<file path="src/rtl/sc_reg_capture.sv">
// sc_reg_capture: single-entry capture buffer at the receiving end of a
// register-sourced data bus. A word is taken on a valid/ready handshake and held
// until the consumer acks. The block also flags and counts words that equal a fixed
// pattern, and it records any word that a producer offers while the buffer is full.
//
// Handshake: a word transfers on a posedge where Valid_In=1 and Ready_Out=1.
// Ready_Out is decoded from the state register only, so it never depends
// combinationally on Valid_In. Valid_In must hold its word until that edge.
// A Valid_In=1 on an edge where Ready_Out=0 drops the word and sets the sticky
// overrun flag. Ack_In is only sampled while the buffer is full.
module sc_reg_capture #(
    parameter int                       DATAWIDTH_BUS          = 8,
    parameter logic [DATAWIDTH_BUS-1:0] DATA_REGCAPTURE_INIT   = 8'b00000000,
    parameter logic [DATAWIDTH_BUS-1:0] DATA_REGCAPTURE_EXPECT = 8'b10100101,
    parameter int                       CNTWIDTH               = 4
) (
    input  logic                     SC_RegCAPTURE_CLOCK_50,
    input  logic                     SC_RegCAPTURE_Reset_InHigh,
    input  logic [DATAWIDTH_BUS-1:0] SC_RegCAPTURE_DataBUS_In,
    input  logic                     SC_RegCAPTURE_Valid_In,
    input  logic                     SC_RegCAPTURE_Ack_In,
    output logic                     SC_RegCAPTURE_Ready_Out,
    output logic                     SC_RegCAPTURE_Full_Out,
    output logic [DATAWIDTH_BUS-1:0] SC_RegCAPTURE_DataBUS_Out,
    output logic                     SC_RegCAPTURE_Match_Out,
    output logic [CNTWIDTH-1:0]      SC_RegCAPTURE_MatchCnt_Out,
    output logic                     SC_RegCAPTURE_Overrun_Out
);

    typedef enum logic {
        stateEmpty = 1'b0,
        stateFull  = 1'b1
    } stateType;

    localparam logic [CNTWIDTH-1:0] cntMax = {CNTWIDTH{1'b1}};
    localparam logic [CNTWIDTH-1:0] cntOne = {{(CNTWIDTH-1){1'b0}}, 1'b1};

    stateType                 stateReg;
    stateType                 stateNext;
    logic [DATAWIDTH_BUS-1:0] dataReg;
    logic                     matchReg;
    logic [CNTWIDTH-1:0]      matchCntReg;
    logic                     overrunReg;
    logic                     captureNow;
    logic                     wordMatches;
    logic                     overrunNow;

    // Qualified events: a capture only happens from EMPTY, and an offer in FULL
    // is an overrun (this includes an offer on the same edge as the ack).
    assign captureNow  = (stateReg == stateEmpty) && SC_RegCAPTURE_Valid_In;
    assign overrunNow  = (stateReg == stateFull) && SC_RegCAPTURE_Valid_In;
    assign wordMatches = (SC_RegCAPTURE_DataBUS_In == DATA_REGCAPTURE_EXPECT);

    // State register; reset overrides everything else on the same edge.
    always_ff @(posedge SC_RegCAPTURE_CLOCK_50) begin
        if (SC_RegCAPTURE_Reset_InHigh) begin
            stateReg <= stateEmpty;
        end else begin
            stateReg <= stateNext;
        end
    end

    // Next-state logic: fill on valid, drain on ack.
    always_comb begin
        stateNext = stateReg;
        case (stateReg)
            stateEmpty: if (SC_RegCAPTURE_Valid_In) stateNext = stateFull;
            stateFull:  if (SC_RegCAPTURE_Ack_In)   stateNext = stateEmpty;
            default:    stateNext = stateEmpty;
        endcase
    end

    // Handshake outputs decoded from the state register only.
    always_comb begin
        SC_RegCAPTURE_Ready_Out = 1'b0;
        SC_RegCAPTURE_Full_Out  = 1'b0;
        case (stateReg)
            stateEmpty: SC_RegCAPTURE_Ready_Out = 1'b1;
            stateFull:  SC_RegCAPTURE_Full_Out  = 1'b1;
            default:    SC_RegCAPTURE_Ready_Out = 1'b0;
        endcase
    end

    // Held word and its match flag; the word survives the ack and the flag does not.
    always_ff @(posedge SC_RegCAPTURE_CLOCK_50) begin
        if (SC_RegCAPTURE_Reset_InHigh) begin
            dataReg  <= DATA_REGCAPTURE_INIT;
            matchReg <= 1'b0;
        end else if (captureNow) begin
            dataReg  <= SC_RegCAPTURE_DataBUS_In;
            matchReg <= wordMatches;
        end else if ((stateReg == stateFull) && SC_RegCAPTURE_Ack_In) begin
            matchReg <= 1'b0;
        end
    end

    // Saturating count of matching captures; dropped words are never counted.
    always_ff @(posedge SC_RegCAPTURE_CLOCK_50) begin
        if (SC_RegCAPTURE_Reset_InHigh) begin
            matchCntReg <= '0;
        end else if (captureNow && wordMatches && (matchCntReg != cntMax)) begin
            matchCntReg <= matchCntReg + cntOne;
        end
    end

    // Sticky overrun flag, cleared only by reset.
    always_ff @(posedge SC_RegCAPTURE_CLOCK_50) begin
        if (SC_RegCAPTURE_Reset_InHigh) begin
            overrunReg <= 1'b0;
        end else if (overrunNow) begin
            overrunReg <= 1'b1;
        end
    end

    assign SC_RegCAPTURE_DataBUS_Out  = dataReg;
    assign SC_RegCAPTURE_Match_Out    = matchReg;
    assign SC_RegCAPTURE_MatchCnt_Out = matchCntReg;
    assign SC_RegCAPTURE_Overrun_Out  = overrunReg;

endmodule

</file>
<file path="config.mk">
export PLATFORM = ihp-sg13g2
export DESIGN_NAME = sc_reg_capture
export DESIGN_NICKNAME = d
export VERILOG_FILES = /design/src/rtl/sc_reg_capture.sv
export SDC_FILE = /design/constraint.sdc
export NUM_CORES = 1
export LEC_CHECK = 0
export ABC_CLOCK_PERIOD_IN_PS = 1150
export BUFFER_PORTS_ARGS = -buffer_cell sg13g2_buf_4
export CAP_MARGIN = 40
export CORE_AREA = 20 20 83 86
export DETAILED_ROUTE_END_ITERATION = 10
export DIE_AREA = 0 0 103 106
export GPL_ROUTABILITY_DRIVEN = 0
export HOLD_SLACK_MARGIN = 0.1
export SYNTH_ARGS = -nofsm -noshare
export SYNTH_HDL_FRONTEND = slang
export SYNTH_SLANG_ARGS = --single-unit
</file>
<file path="constraint.sdc">
create_clock -name SC_RegCAPTURE_CLOCK_50 -period 1.15 [get_ports SC_RegCAPTURE_CLOCK_50]
set_clock_uncertainty 0.2 [all_clocks]
set_input_delay 0.1725 -clock SC_RegCAPTURE_CLOCK_50 [delete_from_list [all_inputs] [get_ports SC_RegCAPTURE_CLOCK_50]]
set_output_delay 0.1725 -clock SC_RegCAPTURE_CLOCK_50 [all_outputs]
set_load 0.005 [all_outputs]
</file>
<file path="ihp-sg13g2_excerpts/config.mk">
# Excerpt of ihp-sg13g2/config.mk
# The design's config.mk overrides what is set with ?=.
export DONT_USE_CELLS += \
sg13g2_lgcp_1 \
sg13g2_sighold \
sg13g2_slgcp_1 \
sg13g2_dfrbp_2
export MIN_ROUTING_LAYER    ?= Metal2
export MAX_ROUTING_LAYER    ?= Metal5
</file>
<file path="ihp-sg13g2_excerpts/tech.lef">
# Excerpt of ihp-sg13g2/lef/sg13g2_tech.lef
LAYER Metal1
  TYPE ROUTING ;
  DIRECTION HORIZONTAL ;
  PITCH 0.42 ;
  WIDTH 0.16 ;
END Metal1
LAYER Metal2
  TYPE ROUTING ;
  DIRECTION VERTICAL ;
  PITCH 0.48 ;
  WIDTH 0.20 ;
END Metal2
LAYER Metal3
  TYPE ROUTING ;
  DIRECTION HORIZONTAL ;
  PITCH 0.42 ;
  WIDTH 0.20 ;
END Metal3
LAYER Metal4
  TYPE ROUTING ;
  DIRECTION VERTICAL ;
  PITCH 0.48 ;
  WIDTH 0.20 ;
END Metal4
LAYER Metal5
  TYPE ROUTING ;
  DIRECTION HORIZONTAL ;
  PITCH 0.42 ;
  WIDTH 0.20 ;
END Metal5
# Excerpt of ihp-sg13g2/lef/sg13g2_stdcell.lef
SITE CoreSite
  CLASS CORE ;
  SIZE 0.48 BY 3.78 ;
END CoreSite
</file>
<file path="ihp-sg13g2_excerpts/setRC.tcl">
# Excerpt of ihp-sg13g2/setRC.tcl
# Resistance in kohm and capacitance in pF, per um of wire. Final timing uses extracted values instead.
set_layer_rc -layer Metal2 -resistance 2.53519E-03 -capacitance 1.69121E-04
set_layer_rc -layer Metal3 -resistance 1.54329E-03 -capacitance 1.82832E-04
set_layer_rc -layer Metal4 -resistance 6.31424E-04 -capacitance 1.66454E-04
set_layer_rc -layer Metal5 -resistance 6.84051E-04 -capacitance 8.57431E-05
set_wire_rc -signal -resistance 2.07259E-03 -capacitance 1.73072E-04
set_wire_rc -clock -resistance 2.48603E-03 -capacitance 1.44812E-04
</file>
<file path="ihp-sg13g2_excerpts/cells.lib">
/* Excerpt of the cell library that the flow read, with its values unchanged. It holds, for a
   selection of cell families, the type with the most total area after synthesis (run 1). Some cells
   of the worst setup path after synthesis (run 1) are included. Delay tables are given for some
   arcs of that path, cut to the rows and columns near its slews and loads. Of an arc's conditions,
   only those that set its delay on the path are kept. Other cells, attributes and tables are
   omitted. */
/* ihp-sg13g2/lib/sg13g2_stdcell_typ_1p20V_25C.lib */
library (sg13g2_stdcell_typ_1p20V_25C) {
  delay_model : table_lookup;
  capacitive_load_unit (1,pf);
  leakage_power_unit : "1pW";
  time_unit : "1ns";
  voltage_unit : "1V";
  nom_temperature : 25;
  nom_voltage : 1.2;
  operating_conditions (sg13g2_stdcell_typ_1p20V_25C) {
    process : 1;
    temperature : 25;
    voltage : 1.2;
  }
  lu_table_template (TIMING_DELAY_7x7ds1) {
    variable_1 : input_net_transition;
    variable_2 : total_output_net_capacitance;
  }
  cell (sg13g2_a21oi_1) {
    area : 9.072;
    cell_leakage_power : 114.477;
    pin (Y) {
      direction : "output";
      function : "!((A1*A2)+B1)";
    }
    pin (A1) {
      direction : "input";
      capacitance : 0.00301392;
      rise_capacitance : 0.00298592;
      fall_capacitance : 0.00304192;
    }
    pin (A2) {
      direction : "input";
      capacitance : 0.00304949;
      rise_capacitance : 0.00309582;
      fall_capacitance : 0.00300316;
    }
    pin (B1) {
      direction : "input";
      capacitance : 0.00287829;
      rise_capacitance : 0.0029488;
      fall_capacitance : 0.00280779;
    }
  }
  cell (sg13g2_a221oi_1) {
    area : 14.5152;
    pin (Y) {
      direction : "output";
      function : "!((A1*A2)+(B1*B2)+C1)";
      timing () {
        related_pin : "A2";
        timing_sense : negative_unate;
        timing_type : combinational;
        when : "(A1 * B1 * !B2 * !C1)";
        cell_rise (TIMING_DELAY_7x7ds1) {
          index_1 ("0.0186, 0.0966");
          index_2 ("0.001, 0.0234");
          values ( \
            "0.118621, 0.318279", \
            "0.148888, 0.349803" \
          );
        }
      }
    }
    pin (A1) {
      direction : "input";
      capacitance : 0.00296655;
      rise_capacitance : 0.00294125;
      fall_capacitance : 0.00299185;
    }
    pin (A2) {
      direction : "input";
      capacitance : 0.00300247;
      rise_capacitance : 0.00305076;
      fall_capacitance : 0.00295419;
    }
    pin (B1) {
      direction : "input";
      capacitance : 0.00292453;
      rise_capacitance : 0.00291621;
      fall_capacitance : 0.00293285;
    }
    pin (B2) {
      direction : "input";
      capacitance : 0.00302059;
      rise_capacitance : 0.00308525;
      fall_capacitance : 0.00295594;
    }
    pin (C1) {
      direction : "input";
      capacitance : 0.0028559;
      rise_capacitance : 0.00293337;
      fall_capacitance : 0.00277843;
    }
  }
  cell (sg13g2_and2_1) {
    area : 9.072;
    pin (X) {
      direction : "output";
      function : "(A*B)";
      timing () {
        related_pin : "B";
        timing_sense : positive_unate;
        timing_type : combinational;
        cell_rise (TIMING_DELAY_7x7ds1) {
          index_1 ("0.0186, 0.0966, 0.174");
          index_2 ("0.001, 0.0234");
          values ( \
            "0.0708644, 0.139707", \
            "0.101782, 0.171414", \
            "0.12286, 0.19369" \
          );
        }
      }
    }
    pin (A) {
      direction : "input";
      capacitance : 0.00254256;
      rise_capacitance : 0.00254437;
      fall_capacitance : 0.00254074;
    }
    pin (B) {
      direction : "input";
      capacitance : 0.00253612;
      rise_capacitance : 0.0025895;
      fall_capacitance : 0.00248274;
    }
  }
  cell (sg13g2_and4_1) {
    area : 14.5152;
    cell_leakage_power : 151.909;
    pin (X) {
      direction : "output";
      function : "(A*B*C*D)";
    }
    pin (A) {
      direction : "input";
      capacitance : 0.00236977;
      rise_capacitance : 0.0023564;
      fall_capacitance : 0.00238314;
    }
    pin (B) {
      direction : "input";
      capacitance : 0.00249579;
      rise_capacitance : 0.00253026;
      fall_capacitance : 0.00246131;
    }
    pin (C) {
      direction : "input";
      capacitance : 0.00249119;
      rise_capacitance : 0.00253497;
      fall_capacitance : 0.00244741;
    }
    pin (D) {
      direction : "input";
      capacitance : 0.00249915;
      rise_capacitance : 0.00255237;
      fall_capacitance : 0.00244592;
    }
  }
  cell (sg13g2_buf_4) {
    area : 14.5152;
    pin (X) {
      direction : "output";
      function : "A";
      timing () {
        related_pin : "A";
        timing_sense : positive_unate;
        timing_type : combinational;
        cell_rise (TIMING_DELAY_7x7ds1) {
          index_1 ("0.0186, 0.0966");
          index_2 ("0.001, 0.0936");
          values ( \
            "0.0708627, 0.146472", \
            "0.112562, 0.189354" \
          );
        }
      }
    }
    pin (A) {
      direction : "input";
      capacitance : 0.00370215;
      rise_capacitance : 0.0038592;
      fall_capacitance : 0.00354511;
    }
  }
  cell (sg13g2_dfrbpq_1) {
    area : 48.9888;
    cell_leakage_power : 510.516;
    pin (Q) {
      direction : "output";
      function : "IQ";
      timing () {
        related_pin : "CLK";
        timing_sense : non_unate;
        timing_type : rising_edge;
        cell_fall (TIMING_DELAY_7x7ds1) {
          index_1 ("0.0186, 0.0966");
          index_2 ("0.001, 0.0234");
          values ( \
            "0.154285, 0.209118", \
            "0.191894, 0.246853" \
          );
        }
      }
    }
    pin (CLK) {
      direction : "input";
      capacitance : 0.00276968;
      rise_capacitance : 0.00296935;
      fall_capacitance : 0.00253673;
    }
    pin (D) {
      direction : "input";
      capacitance : 0.00141962;
      rise_capacitance : 0.00140953;
      fall_capacitance : 0.00142972;
    }
    pin (RESET_B) {
      direction : "input";
      capacitance : 0.00508666;
      rise_capacitance : 0.00509659;
      fall_capacitance : 0.00507838;
    }
    ff (IQ,IQN) {
      clear : "RESET_B'";
      clocked_on : "CLK";
      next_state : "D";
    }
  }
  cell (sg13g2_inv_1) {
    area : 5.4432;
    cell_leakage_power : 63.0032;
    pin (Y) {
      direction : "output";
      function : "!(A)";
    }
    pin (A) {
      direction : "input";
      capacitance : 0.00286745;
      rise_capacitance : 0.0029192;
      fall_capacitance : 0.00281571;
    }
  }
  cell (sg13g2_nand2_1) {
    area : 7.2576;
    cell_leakage_power : 81.2456;
    pin (Y) {
      direction : "output";
      function : "!(A*B)";
    }
    pin (A) {
      direction : "input";
      capacitance : 0.00288593;
      rise_capacitance : 0.00292764;
      fall_capacitance : 0.00284422;
    }
    pin (B) {
      direction : "input";
      capacitance : 0.00297812;
      rise_capacitance : 0.00309603;
      fall_capacitance : 0.0028602;
    }
  }
  cell (sg13g2_nor2b_2) {
    area : 12.7008;
    pin (Y) {
      direction : "output";
      function : "!(A+!B_N)";
      timing () {
        related_pin : "A";
        timing_sense : negative_unate;
        timing_type : combinational;
        cell_rise (TIMING_DELAY_7x7ds1) {
          index_1 ("0.0186, 0.0966, 0.174");
          index_2 ("0.001, 0.0468");
          values ( \
            "0.0307219, 0.166918", \
            "0.0513053, 0.202243", \
            "0.0617032, 0.235822" \
          );
        }
      }
    }
    pin (A) {
      direction : "input";
      capacitance : 0.00567165;
      rise_capacitance : 0.00582798;
      fall_capacitance : 0.00551533;
    }
    pin (B_N) {
      direction : "input";
      capacitance : 0.00268047;
      rise_capacitance : 0.00272502;
      fall_capacitance : 0.00263592;
    }
  }
}
</file>
### After elaboration in Yosys (flattened, before gate mapping)

Cells that the tools add are included.

* register bits: 15

* muxes and demuxes: 7
* equality and inequality tests: 2
* add/sub/neg operators: 1
* reductions and logical operators: 6
* bitwise operators: 1

Operators with widths (count)
* 8-bit equality test, second input constant: 1
* 1-bit 2-to-1 mux: 6
* 1-bit logical AND: 5
* 4-bit by 1-bit adder with 4-bit output, second input constant: 1
* 4-bit != test, second input constant: 1
* 1-bit one-hot mux with 2 select lines: 1
* 2-bit nonzero test: 1
* 1-bit inverter: 1

### Longest topological paths before layout

Gate-level depths: netlist (run 1).

* word-level depth: 4
* gate-level depth with buffers: 5
* mapped depth without buffers: 4

### Worst setup path before layout (run 1)

OpenSTA, ideal clock, no wires.

* path kind: flip-flop to flip-flop
* start point: register stateReg
* end point: register matchCntReg[2] (netlist: SC_RegCAPTURE_MatchCnt_Out[2])
* cell stages (with the launch flop): 6
* data required time: 0.812 ns
* arrival: 0.805 ns
* setup slack: 0.007 ns
* buffers on the path: 1
* clock period less this slack: 1.143 ns
* path through: dfrbpq_1 nor2b_2 and2_1 buf_4 nand4_1 a221oi_1

* cells in the longest elaborated chain, start to end: 4

RTL lines
* from (decl): line 38 `stateType stateReg;`
* from (signal assigned): line 57 `stateReg <= stateEmpty;`
* from (signal assigned): line 59 `stateReg <= stateNext;`
* 1-bit inverter
* 1-bit logical AND: line 50 `assign captureNow = (stateReg == stateEmpty) && SC_RegCAPTURE_Valid_In;`
* 1-bit logical AND (2 in a row): line 101 `end else if (captureNow && wordMatches && (matchCntReg != cntMax)) begin`
* to (signal assigned): line 102 `matchCntReg <= matchCntReg + cntOne;`
* to (decl): line 42 `logic [CNTWIDTH-1:0] matchCntReg;`

Every way passes these cells.
A chain may end at the register's enable or synchronous reset.

### Worst setup path in the final report (run 1)

* start point: input port SC_RegCAPTURE_Valid_In
* end point: register dataReg[6] (netlist: SC_RegCAPTURE_DataBUS_Out[6])

* cells in the longest elaborated chain, start to end: 1

RTL lines
* from (decl): line 20 `input logic SC_RegCAPTURE_Valid_In,`
* 1-bit logical AND: line 50
* to (signal assigned): line 90 `dataReg <= SC_RegCAPTURE_DataBUS_In;`
* to (decl): line 40 `logic [DATAWIDTH_BUS-1:0] dataReg;`

Every way passes these cells.

### Cells and area after synthesis (run 1), for the excerpt's cell types

Cells by type
* dfrbpq_1: count 15, area of all instances 734.8 µm²
* nand2_1: count 17, area of all instances 123.4 µm²
* a21oi_1: count 12, area of all instances 108.9 µm²
* and4_1: count 3, area of all instances 43.5 µm²
* a221oi_1: count 2, area of all instances 29.0 µm²
* inv_1: count 4, area of all instances 21.8 µm²
* and2_1: count 2, area of all instances 18.1 µm²
* buf_4: count 1, area of all instances 14.5 µm²
* nor2b_2: count 1, area of all instances 12.7 µm²
* types not in the excerpt (12): count 15, area of all instances 154.2 µm²
* all cells: count 72, area of all instances 1261.0 µm²

### Cell delays on the worst setup path before layout (run 1)

OpenSTA, ideal clock, no wires.

* path kind: flip-flop to flip-flop
* clock arrival at the launching flip-flop: 0.0000 ns

Arc by arc
* dfrbpq_1: timing arc CLK->Q, transitions rise->fall, input transition 0.0000 ns, fanout 6, output load 0.0222 pF, arc delay 0.1973 ns
* nor2b_2: timing arc A->Y, transitions fall->rise, input transition 0.0754 ns, fanout 9, output load 0.0272 pF, arc delay 0.1298 ns
* and2_1: timing arc B->X, transitions rise->rise, input transition 0.1338 ns, fanout 1, output load 0.0039 pF, arc delay 0.1209 ns
* buf_4: timing arc A->X, transitions rise->rise, input transition 0.0324 ns, fanout 9, output load 0.0259 pF, arc delay 0.0986 ns
* nand4_1: timing arc D->Y, transitions rise->fall, input transition 0.0432 ns, fanout 1, output load 0.0030 pF, arc delay 0.1067 ns
* a221oi_1: timing arc A2->Y, transitions fall->rise, input transition 0.0932 ns, fanout 1, output load 0.0014 pF, arc delay 0.1512 ns

* arrival: 0.8046 ns
* data required time: 0.8117 ns
* setup slack: 0.0071 ns

==> results of run 1 <==
worst min path at each step:
stage                                     to  slack [ps]  depth (start not counted)
6_report       SC_RegCAPTURE_MatchCnt_Out[3]         100                          4
5_1_grt        SC_RegCAPTURE_MatchCnt_Out[3]         110                          4
4_1_cts         SC_RegCAPTURE_DataBUS_Out[5]         110                          2
3_5_place_dp       SC_RegCAPTURE_Overrun_Out          80                          2
3_3_place_gp       SC_RegCAPTURE_Overrun_Out          80                          2
2_1_floorplan   SC_RegCAPTURE_DataBUS_Out[0]          30                          1
registers in the layout, indices dropped and copies added (netlist names):
register and cells:
SC_RegCAPTURE_DataBUS_Out 8, SC_RegCAPTURE_MatchCnt_Out 4, SC_RegCAPTURE_Match_Out 1, SC_RegCAPTURE_Overrun_Out 1, stateReg 1
layer usage:
metal	part of all wire [%]	global-route usage, %	wire length, um
Metal5	0	0	0
Metal4	1.8	0	53
Metal3	35	5.13	1030
Metal2	63	12.9	1870
placed cells by master, fill, tap and decap left out, types with 2 or more instances in the layout:
cell           synthesis  final
nand2_1               17     17
inv_1                  4      5
nor2_1                 2      2
buf_1                  1      9
buf_4                  1     27
tiehi                  1     15
and4_1                 3      3
a21oi_1               12     12
nand2b_1               2      2
nand4_1                2      2
dlygate4sd3_1          0     11
dfrbpq_1              15     14
buf_2                  0      7
a221oi_1               2      2
per-stage QoR:
| step | instance area (um2) | total power, mW | hold slack, ps | TNS, ps |
|---|---|---|---|---|
| 2_1_floorplan | 1360 | 0.780 | 25.2 | 0 |
| 3_3_place_gp | 1810 | 0.843 | 78.6 | -98.4 |
| 3_5_place_dp | 1810 | 0.844 | 81.1 | -249 |
| 4_1_cts | 2040 | 1.07 | 111 | 0 |
| 5_1_grt | 2050 | 1.11 | 108 | 0 |
| 6_report | 2050 | 1.07 | 104 | 0 |
worst reg2reg max path, stage by stage, from the launching register on:
cell	delay, ps
dfrbpq_2	220
nor2b_2	60
and2_2	150
nand4_1	140
a221oi_1	180
logic make-up after synthesis:
family | count (synthesis)
AOI/OAI and AO/OA | 16
buffers and inverters | 6
DFF | 15
other | 1
and+or+nand+nor | 34
repair_timing:
item	in CTS	in global routing
resized for setup	0	3
hold buffers	11	0
hold endpoints to repair	14	0
endpoints found under the setup margin	0	9
final cells by class:
class / count / area share, %
clock inverters: 1 / 0.265
clock buffers: 5 / 2.21
multi-input cells: 50 / 23.3
inverters: 4 / 1.06
tie cells: 15 / 5.31
flip-flops and latches: 15 / 35.9
repair buffers: 49 / 31.9
cell usage after synthesis:
cell / number
nand3_1: 1
nor2b_2: 1
tiehi: 1
a21oi_1: 12
nor4_2: 1
dfrbpq_1: 15
buf_4: 1
and2_1: 2
nor2_1: 2
and4_1: 3
nand3b_1: 1
nand2_1: 17
a21o_1: 1
a221oi_1: 2
nand2b_1: 2
inv_1: 4
buf_1: 1
nand4_1: 2
nor3_1: 1
nor2b_1: 1
a22oi_1: 1
power groups by stage:
stage	Combinational [mW]	Clock, mW	Sequential, mW
global placement	0.0982	0	0.745
detailed placement	0.0983	0	0.745
floorplan	0.0357	0	0.744
global route	0.136	0.241	0.736
CTS	0.121	0.217	0.735
finish	0.123	0.210	0.736
==> metrics.txt, run 1 <==
Final Net Count 152; CP Cell Sequence buf_4, dlygate4sd3_1, nand2_1, buf_2, nand2_1, a21oi_1; CP peak stage delay 380 ps; Final Slew Violations 0; max-fanout violation count 0; vias per cell approximately 5; Critical-path top delay cell dlygate4sd3_1; Yosys cell types 21; leakage power between 100 and 150 nW; Buf+Inv Stages, Crit Path 3; Initial DRC Count 25; vias in the first global route about 700; total track usage under 10%; minimum clock period roughly 1100 ps; PD cells ~520 nW/um2; outcome finished, final reports clean; Hold Vio Cnt, Final 0; Die ar. 10,900 um2; Root Buffer buf_2; clock-pin slew on the worst setup and hold paths approximately 50 ps; cell count after synthesis 72; Post-Synthesis Cell Area about 1300 um2; Worst setup endpoint SC_RegCAPTURE_DataBUS_Out[6]; post-synthesis xor/xnor area fraction 0%; WP data arrival ~970 ps; Seq pwr share ~70%; FF+latch area 737 um2; Critical Path Source Type input pin; DR WL/cell approximately 21 um; crit path max fanout 7; Multi-input gate area 477 um2; global-route wire length before repair between 4 and 5 mm; CP Capture Type flip-flop; antenna violations before repair 0; R2R Path End SC_RegCAPTURE_MatchCnt_Out[2]; Longest Clk Path Bufs 2; CP startpoint SC_RegCAPTURE_Valid_In; Worst Slack Setup Final just over 40 ps; Die H 106 um; fmax around 900 MHz; WL final around 3.0 mm; register bit total from synthesis 15; max-cap violations 0; H-tree depth 2; clock sinks 15; DP Worst Slack -115 ps; Worst Hold Launch SC_RegCAPTURE_DataBUS_In[7]; Core ar. roughly 3800 um2; switching share of power 16.5%; number of tapcells 0; Antenna Cells 0; largest family of logic cells by synthesized area simple AND/OR/NAND/NOR gates; row count 16; Synth top area share about three fifths; total number of vias 677; Layout fillers 216; crit-path most repeated cell nand2_1; Clock Power Share 19.6%; VDD IR-drop max between 3000 and 4000 uV; non-filler cells, final 139; leading area contributor after synthesis dfrbpq_1; I/O Buffers 27; Crit path max-delay family buffers and inverters; Net Sw Power roughly 0.18 mW; post-synthesis compound-gate area fraction about an eighth; Die Wd between 100 and 150 um; CTS Buf Count 5; sequential area share after synthesis about three fifths; Worst Tran Pin Value about 160 ps; Reg-to-Reg Start stateReg; unrepaired setup endpoints after global routing false; r2r setup slk about 70 ps; # setup viols final 0; share of synthesized cell area in and, or, nand and nor gates 24.9%; Antenna Nets Post-Route 0; total gr overflow 0; worst-skew pair later-pin latency about 190 ps; starting density of the core 33.4%; cell-internal power between 0.8 and 0.9 mW; top post-synthesis cells by area dfrbpq_1, nand2_1, a21oi_1, and4_1, a221oi_1; DRC Markers 0; Yosys warning total 1; Setup Buffers After CTS 0; power share of the combinational group 11.5%; CTS tree done; area grow syn2layout 62.6%; CP Data Required Time between 1000 and 1500 ps; mux contribution to synthesized area 0%; Synth Area per Inst about 18 um2; Final Util a little over half; Critical Path Stages 6; Worst slew margin 93.7%; # IOs 28; DP Wirelength roughly 2.2 mm; largest net degree at the start of global routing 9; Worst Hold Class input pin to flip-flop; dpl cells 122; period utilisation layout a little over nine tenths; worst setup path class input pin to flip-flop; layout cell share with drive strength beyond 1 a little over a quarter; R2R cell count 4; DRT Pass-1 Iters 4
No activity file was read; power rests on OpenSTA's default activity.
==> run 2, diff against run 1 <==
- ABC_CLOCK_PERIOD_IN_PS: 1150 -> 1080
- clock period: 1.15 -> 1.08 ns (I/O delays scaled with it)
==> run 2 against run 1 <==
  * The run now ends with negative hold slack unresolved
  * Global-route usage hardly changed
  * Total power grew 8.2%
  * Cell count rose by 2.9%
  * Worst hold slack worse by 150 ps
  * Sequential power rose by 6.3%
  * Combinational power grew 8%
  * Register-to-register slack hardly changed
  * Worst setup slack gained 19 ps
  * Non-clock buffer count grew 2
==> metrics.txt, run 2 (synthesized netlist as in run 1, its figures left out) <==
Hold Crit Depth 3 (-1); failing checks negative hold slack; total track usage 4.16% (-0.039 points); number of flip-flops in the largest register 8 (unchanged); worst-skew pair later-pin latency 180 ps (about the same); Final Util 54.7% (+0.38 points); total power 1.16 mW (+8.2%); vias per cell 4.72 (-3.1%); CP Data Required Time 920 ps (-90 ps); Final Net Count 154 (+1.3%); unrepaired setup endpoints after global routing true; # setup viols final 0 (unchanged); Reg-to-Reg Start stateReg; # IOs 28 (unchanged); non-filler cells, final 143 (+2.9%); DR WL/cell 20.0 um (-6.0%); R2R cell count 5 (+1); Metal4 wire length 0 um (-100%); Final Slew Violations 0 (unchanged); worst setup path class input pin to flip-flop; layout cell share with drive strength beyond 1 27.3% (-0.065 points); Worst Hold Launch SC_RegCAPTURE_DataBUS_In[3]; WL final 2.86 mm (-3.3%); Worst Hold Endpoint SC_RegCAPTURE_DataBUS_Out[3]; total number of vias 675 (-0.30%); dpl cells 126 (+3.3%); Root Buffer buf_2; fmax a little under 1000 MHz; Core ar. 3770 um2 (unchanged); DRC Markers 0 (unchanged); DRT Metal2 WL 1.70 mm (-9.0%); global-route wire length before repair 4.67 mm (-2.3%); row count 16 (unchanged); commonest cells after routing, fill and taps aside buf_4, nand2_1, buf_1; R2R Path End SC_RegCAPTURE_MatchCnt_Out[1]; hold buffers post-CTS 7 (-4); starting density of the core 33.4% (unchanged); Longest Clk Path Bufs 2 (unchanged); CP Capture Type flip-flop; DP Worst Slack -97.9 ps (+17.4 ps); Worst slew margin 93.8% (+0.15 points); Antenna Cells 0 (unchanged); clock sinks 15 (unchanged); most common cell after layout, fill and taps aside buf_4; leakage power 119 nW (-2.2%); vias in the first global route 736 (+5.6%); Hold Worst Slack -47.4 ps (-151 ps); DP Wirelength 2.28 mm (+4.5%); Worst Slack Setup Final 59.9 ps (+18.7 ps); VDD IR-drop max 3050 uV (-19%); max-fanout violation count 0 (unchanged); Initial DRC Count 23 (-8.0%); period utilisation layout 94.5%; WP data arrival 860 ps (-110 ps); H-tree depth 2 (unchanged); minimum clock period a little over 1000 ps; Worst Hold Class input pin to flip-flop; total gr overflow 0 (unchanged); Die ar. 10,900 um2 (unchanged); Die H 106 um (unchanged); Metal3 wire len 1.16 mm (+12%); Worst Tran Pin Value 155 ps (-3.88 ps); outcome finished with violations; antenna violations before repair 0 (unchanged); PD cells 560 nW/um2 (+7.4%); Critical Path Source Type input pin; DRT Pass-1 Iters 4 (unchanged); Die Wd 103 um (unchanged); largest net degree at the start of global routing 9 (unchanged); clock-pin slew on the worst setup and hold paths 60 ps (about the same); crit path max fanout 6 (-1); number of tapcells 0 (unchanged); I/O Buffers 27 (unchanged); Antenna Nets Post-Route 0 (unchanged); CTS tree done; r2r setup slk 60 ps (about the same); Hold Vio Cnt, Final 2 (+2); CTS Buf Count 5 (unchanged); area grow syn2layout 63.7%; max-cap violations 0 (unchanged)
==> run 2: cell types whose count changed in the layout (fill, tap and decap cells not counted), sizes merged <==
cell / previous run / this run
dlygate4sd3: 11 / 7
buf: 43 / 51
==> run 2: what timing repair did <==
action | 4_1_cts | 5_1_grt
gates resized for setup | 0 | 1
endpoints found under the setup margin | 0 | 2
setup buffers | 0 | 2
endpoints found under the hold margin | 15 | 5
==> run 2: cell type report <==
class / instances / area [um2]
Sequential cell: 15 / 737
Inverter: 4 / 21.8
Clock buffer: 7 / 59.9
Clock inverter: 1 / 5.44
Tie cell: 15 / 109
Timing Repair Buffer: 51 / 655
Fill cell: 226 / 1710
Multi-Input combinational cell: 50 / 477
==> run 2: worst max-delay path: stages <==
cell and delay, ps:
buf_4 60, nand3b_1 110, nor4_2 140, buf_2 150, nand3_1 90, a221oi_1 150
==> run 2: how the worst max path moves through the flow <==
stage	startpoint	end	slack (ps)	depth (start not counted)
after global routing	stateReg	SC_RegCAPTURE_MatchCnt_Out[1]	-10	5
after CTS	stateReg	SC_RegCAPTURE_MatchCnt_Out[2]	40	4
after floorplan	SC_RegCAPTURE_DataBUS_In[1]	SC_RegCAPTURE_MatchCnt_Out[2]	-40	4
after detailed placement	SC_RegCAPTURE_DataBUS_In[6]	SC_RegCAPTURE_MatchCnt_Out[1]	-100	6
after global placement	SC_RegCAPTURE_DataBUS_In[6]	SC_RegCAPTURE_MatchCnt_Out[1]	-80	6
final	SC_RegCAPTURE_DataBUS_In[1]	SC_RegCAPTURE_MatchCnt_Out[1]	60	6
==> run 2: metrics by stage <==
stage / hold slack (ps) / cell area [um2] / TNS, ps
detailed placement: 79.3 / 1870 / -326
CTS: -58.8 / 2050 / 0
global route: -63.2 / 2060 / -16.2
floorplan: 14.7 / 1360 / -41.5
global placement: 79.8 / 1870 / -285
finish: -47.4 / 2060 / 0
==> run 2: report_power, final <==
group	internal (mW)	total, mW	switching [mW]
sequential	0.775	0.782	0.00741
clock	0.115	0.242	0.127
combinational	0.0815	0.133	0.0516
total	0.971	1.16	0.186
==> run 2: metal layers <==
metal / share of wire [%] / vias up / track usage (%)
Metal3: 41 / 0 / 6.12
Metal1: - / 388 / -
Metal4: 0 / 0 / 0
Metal2: 59 / 287 / 11.3
Metal5: 0 / - / 0
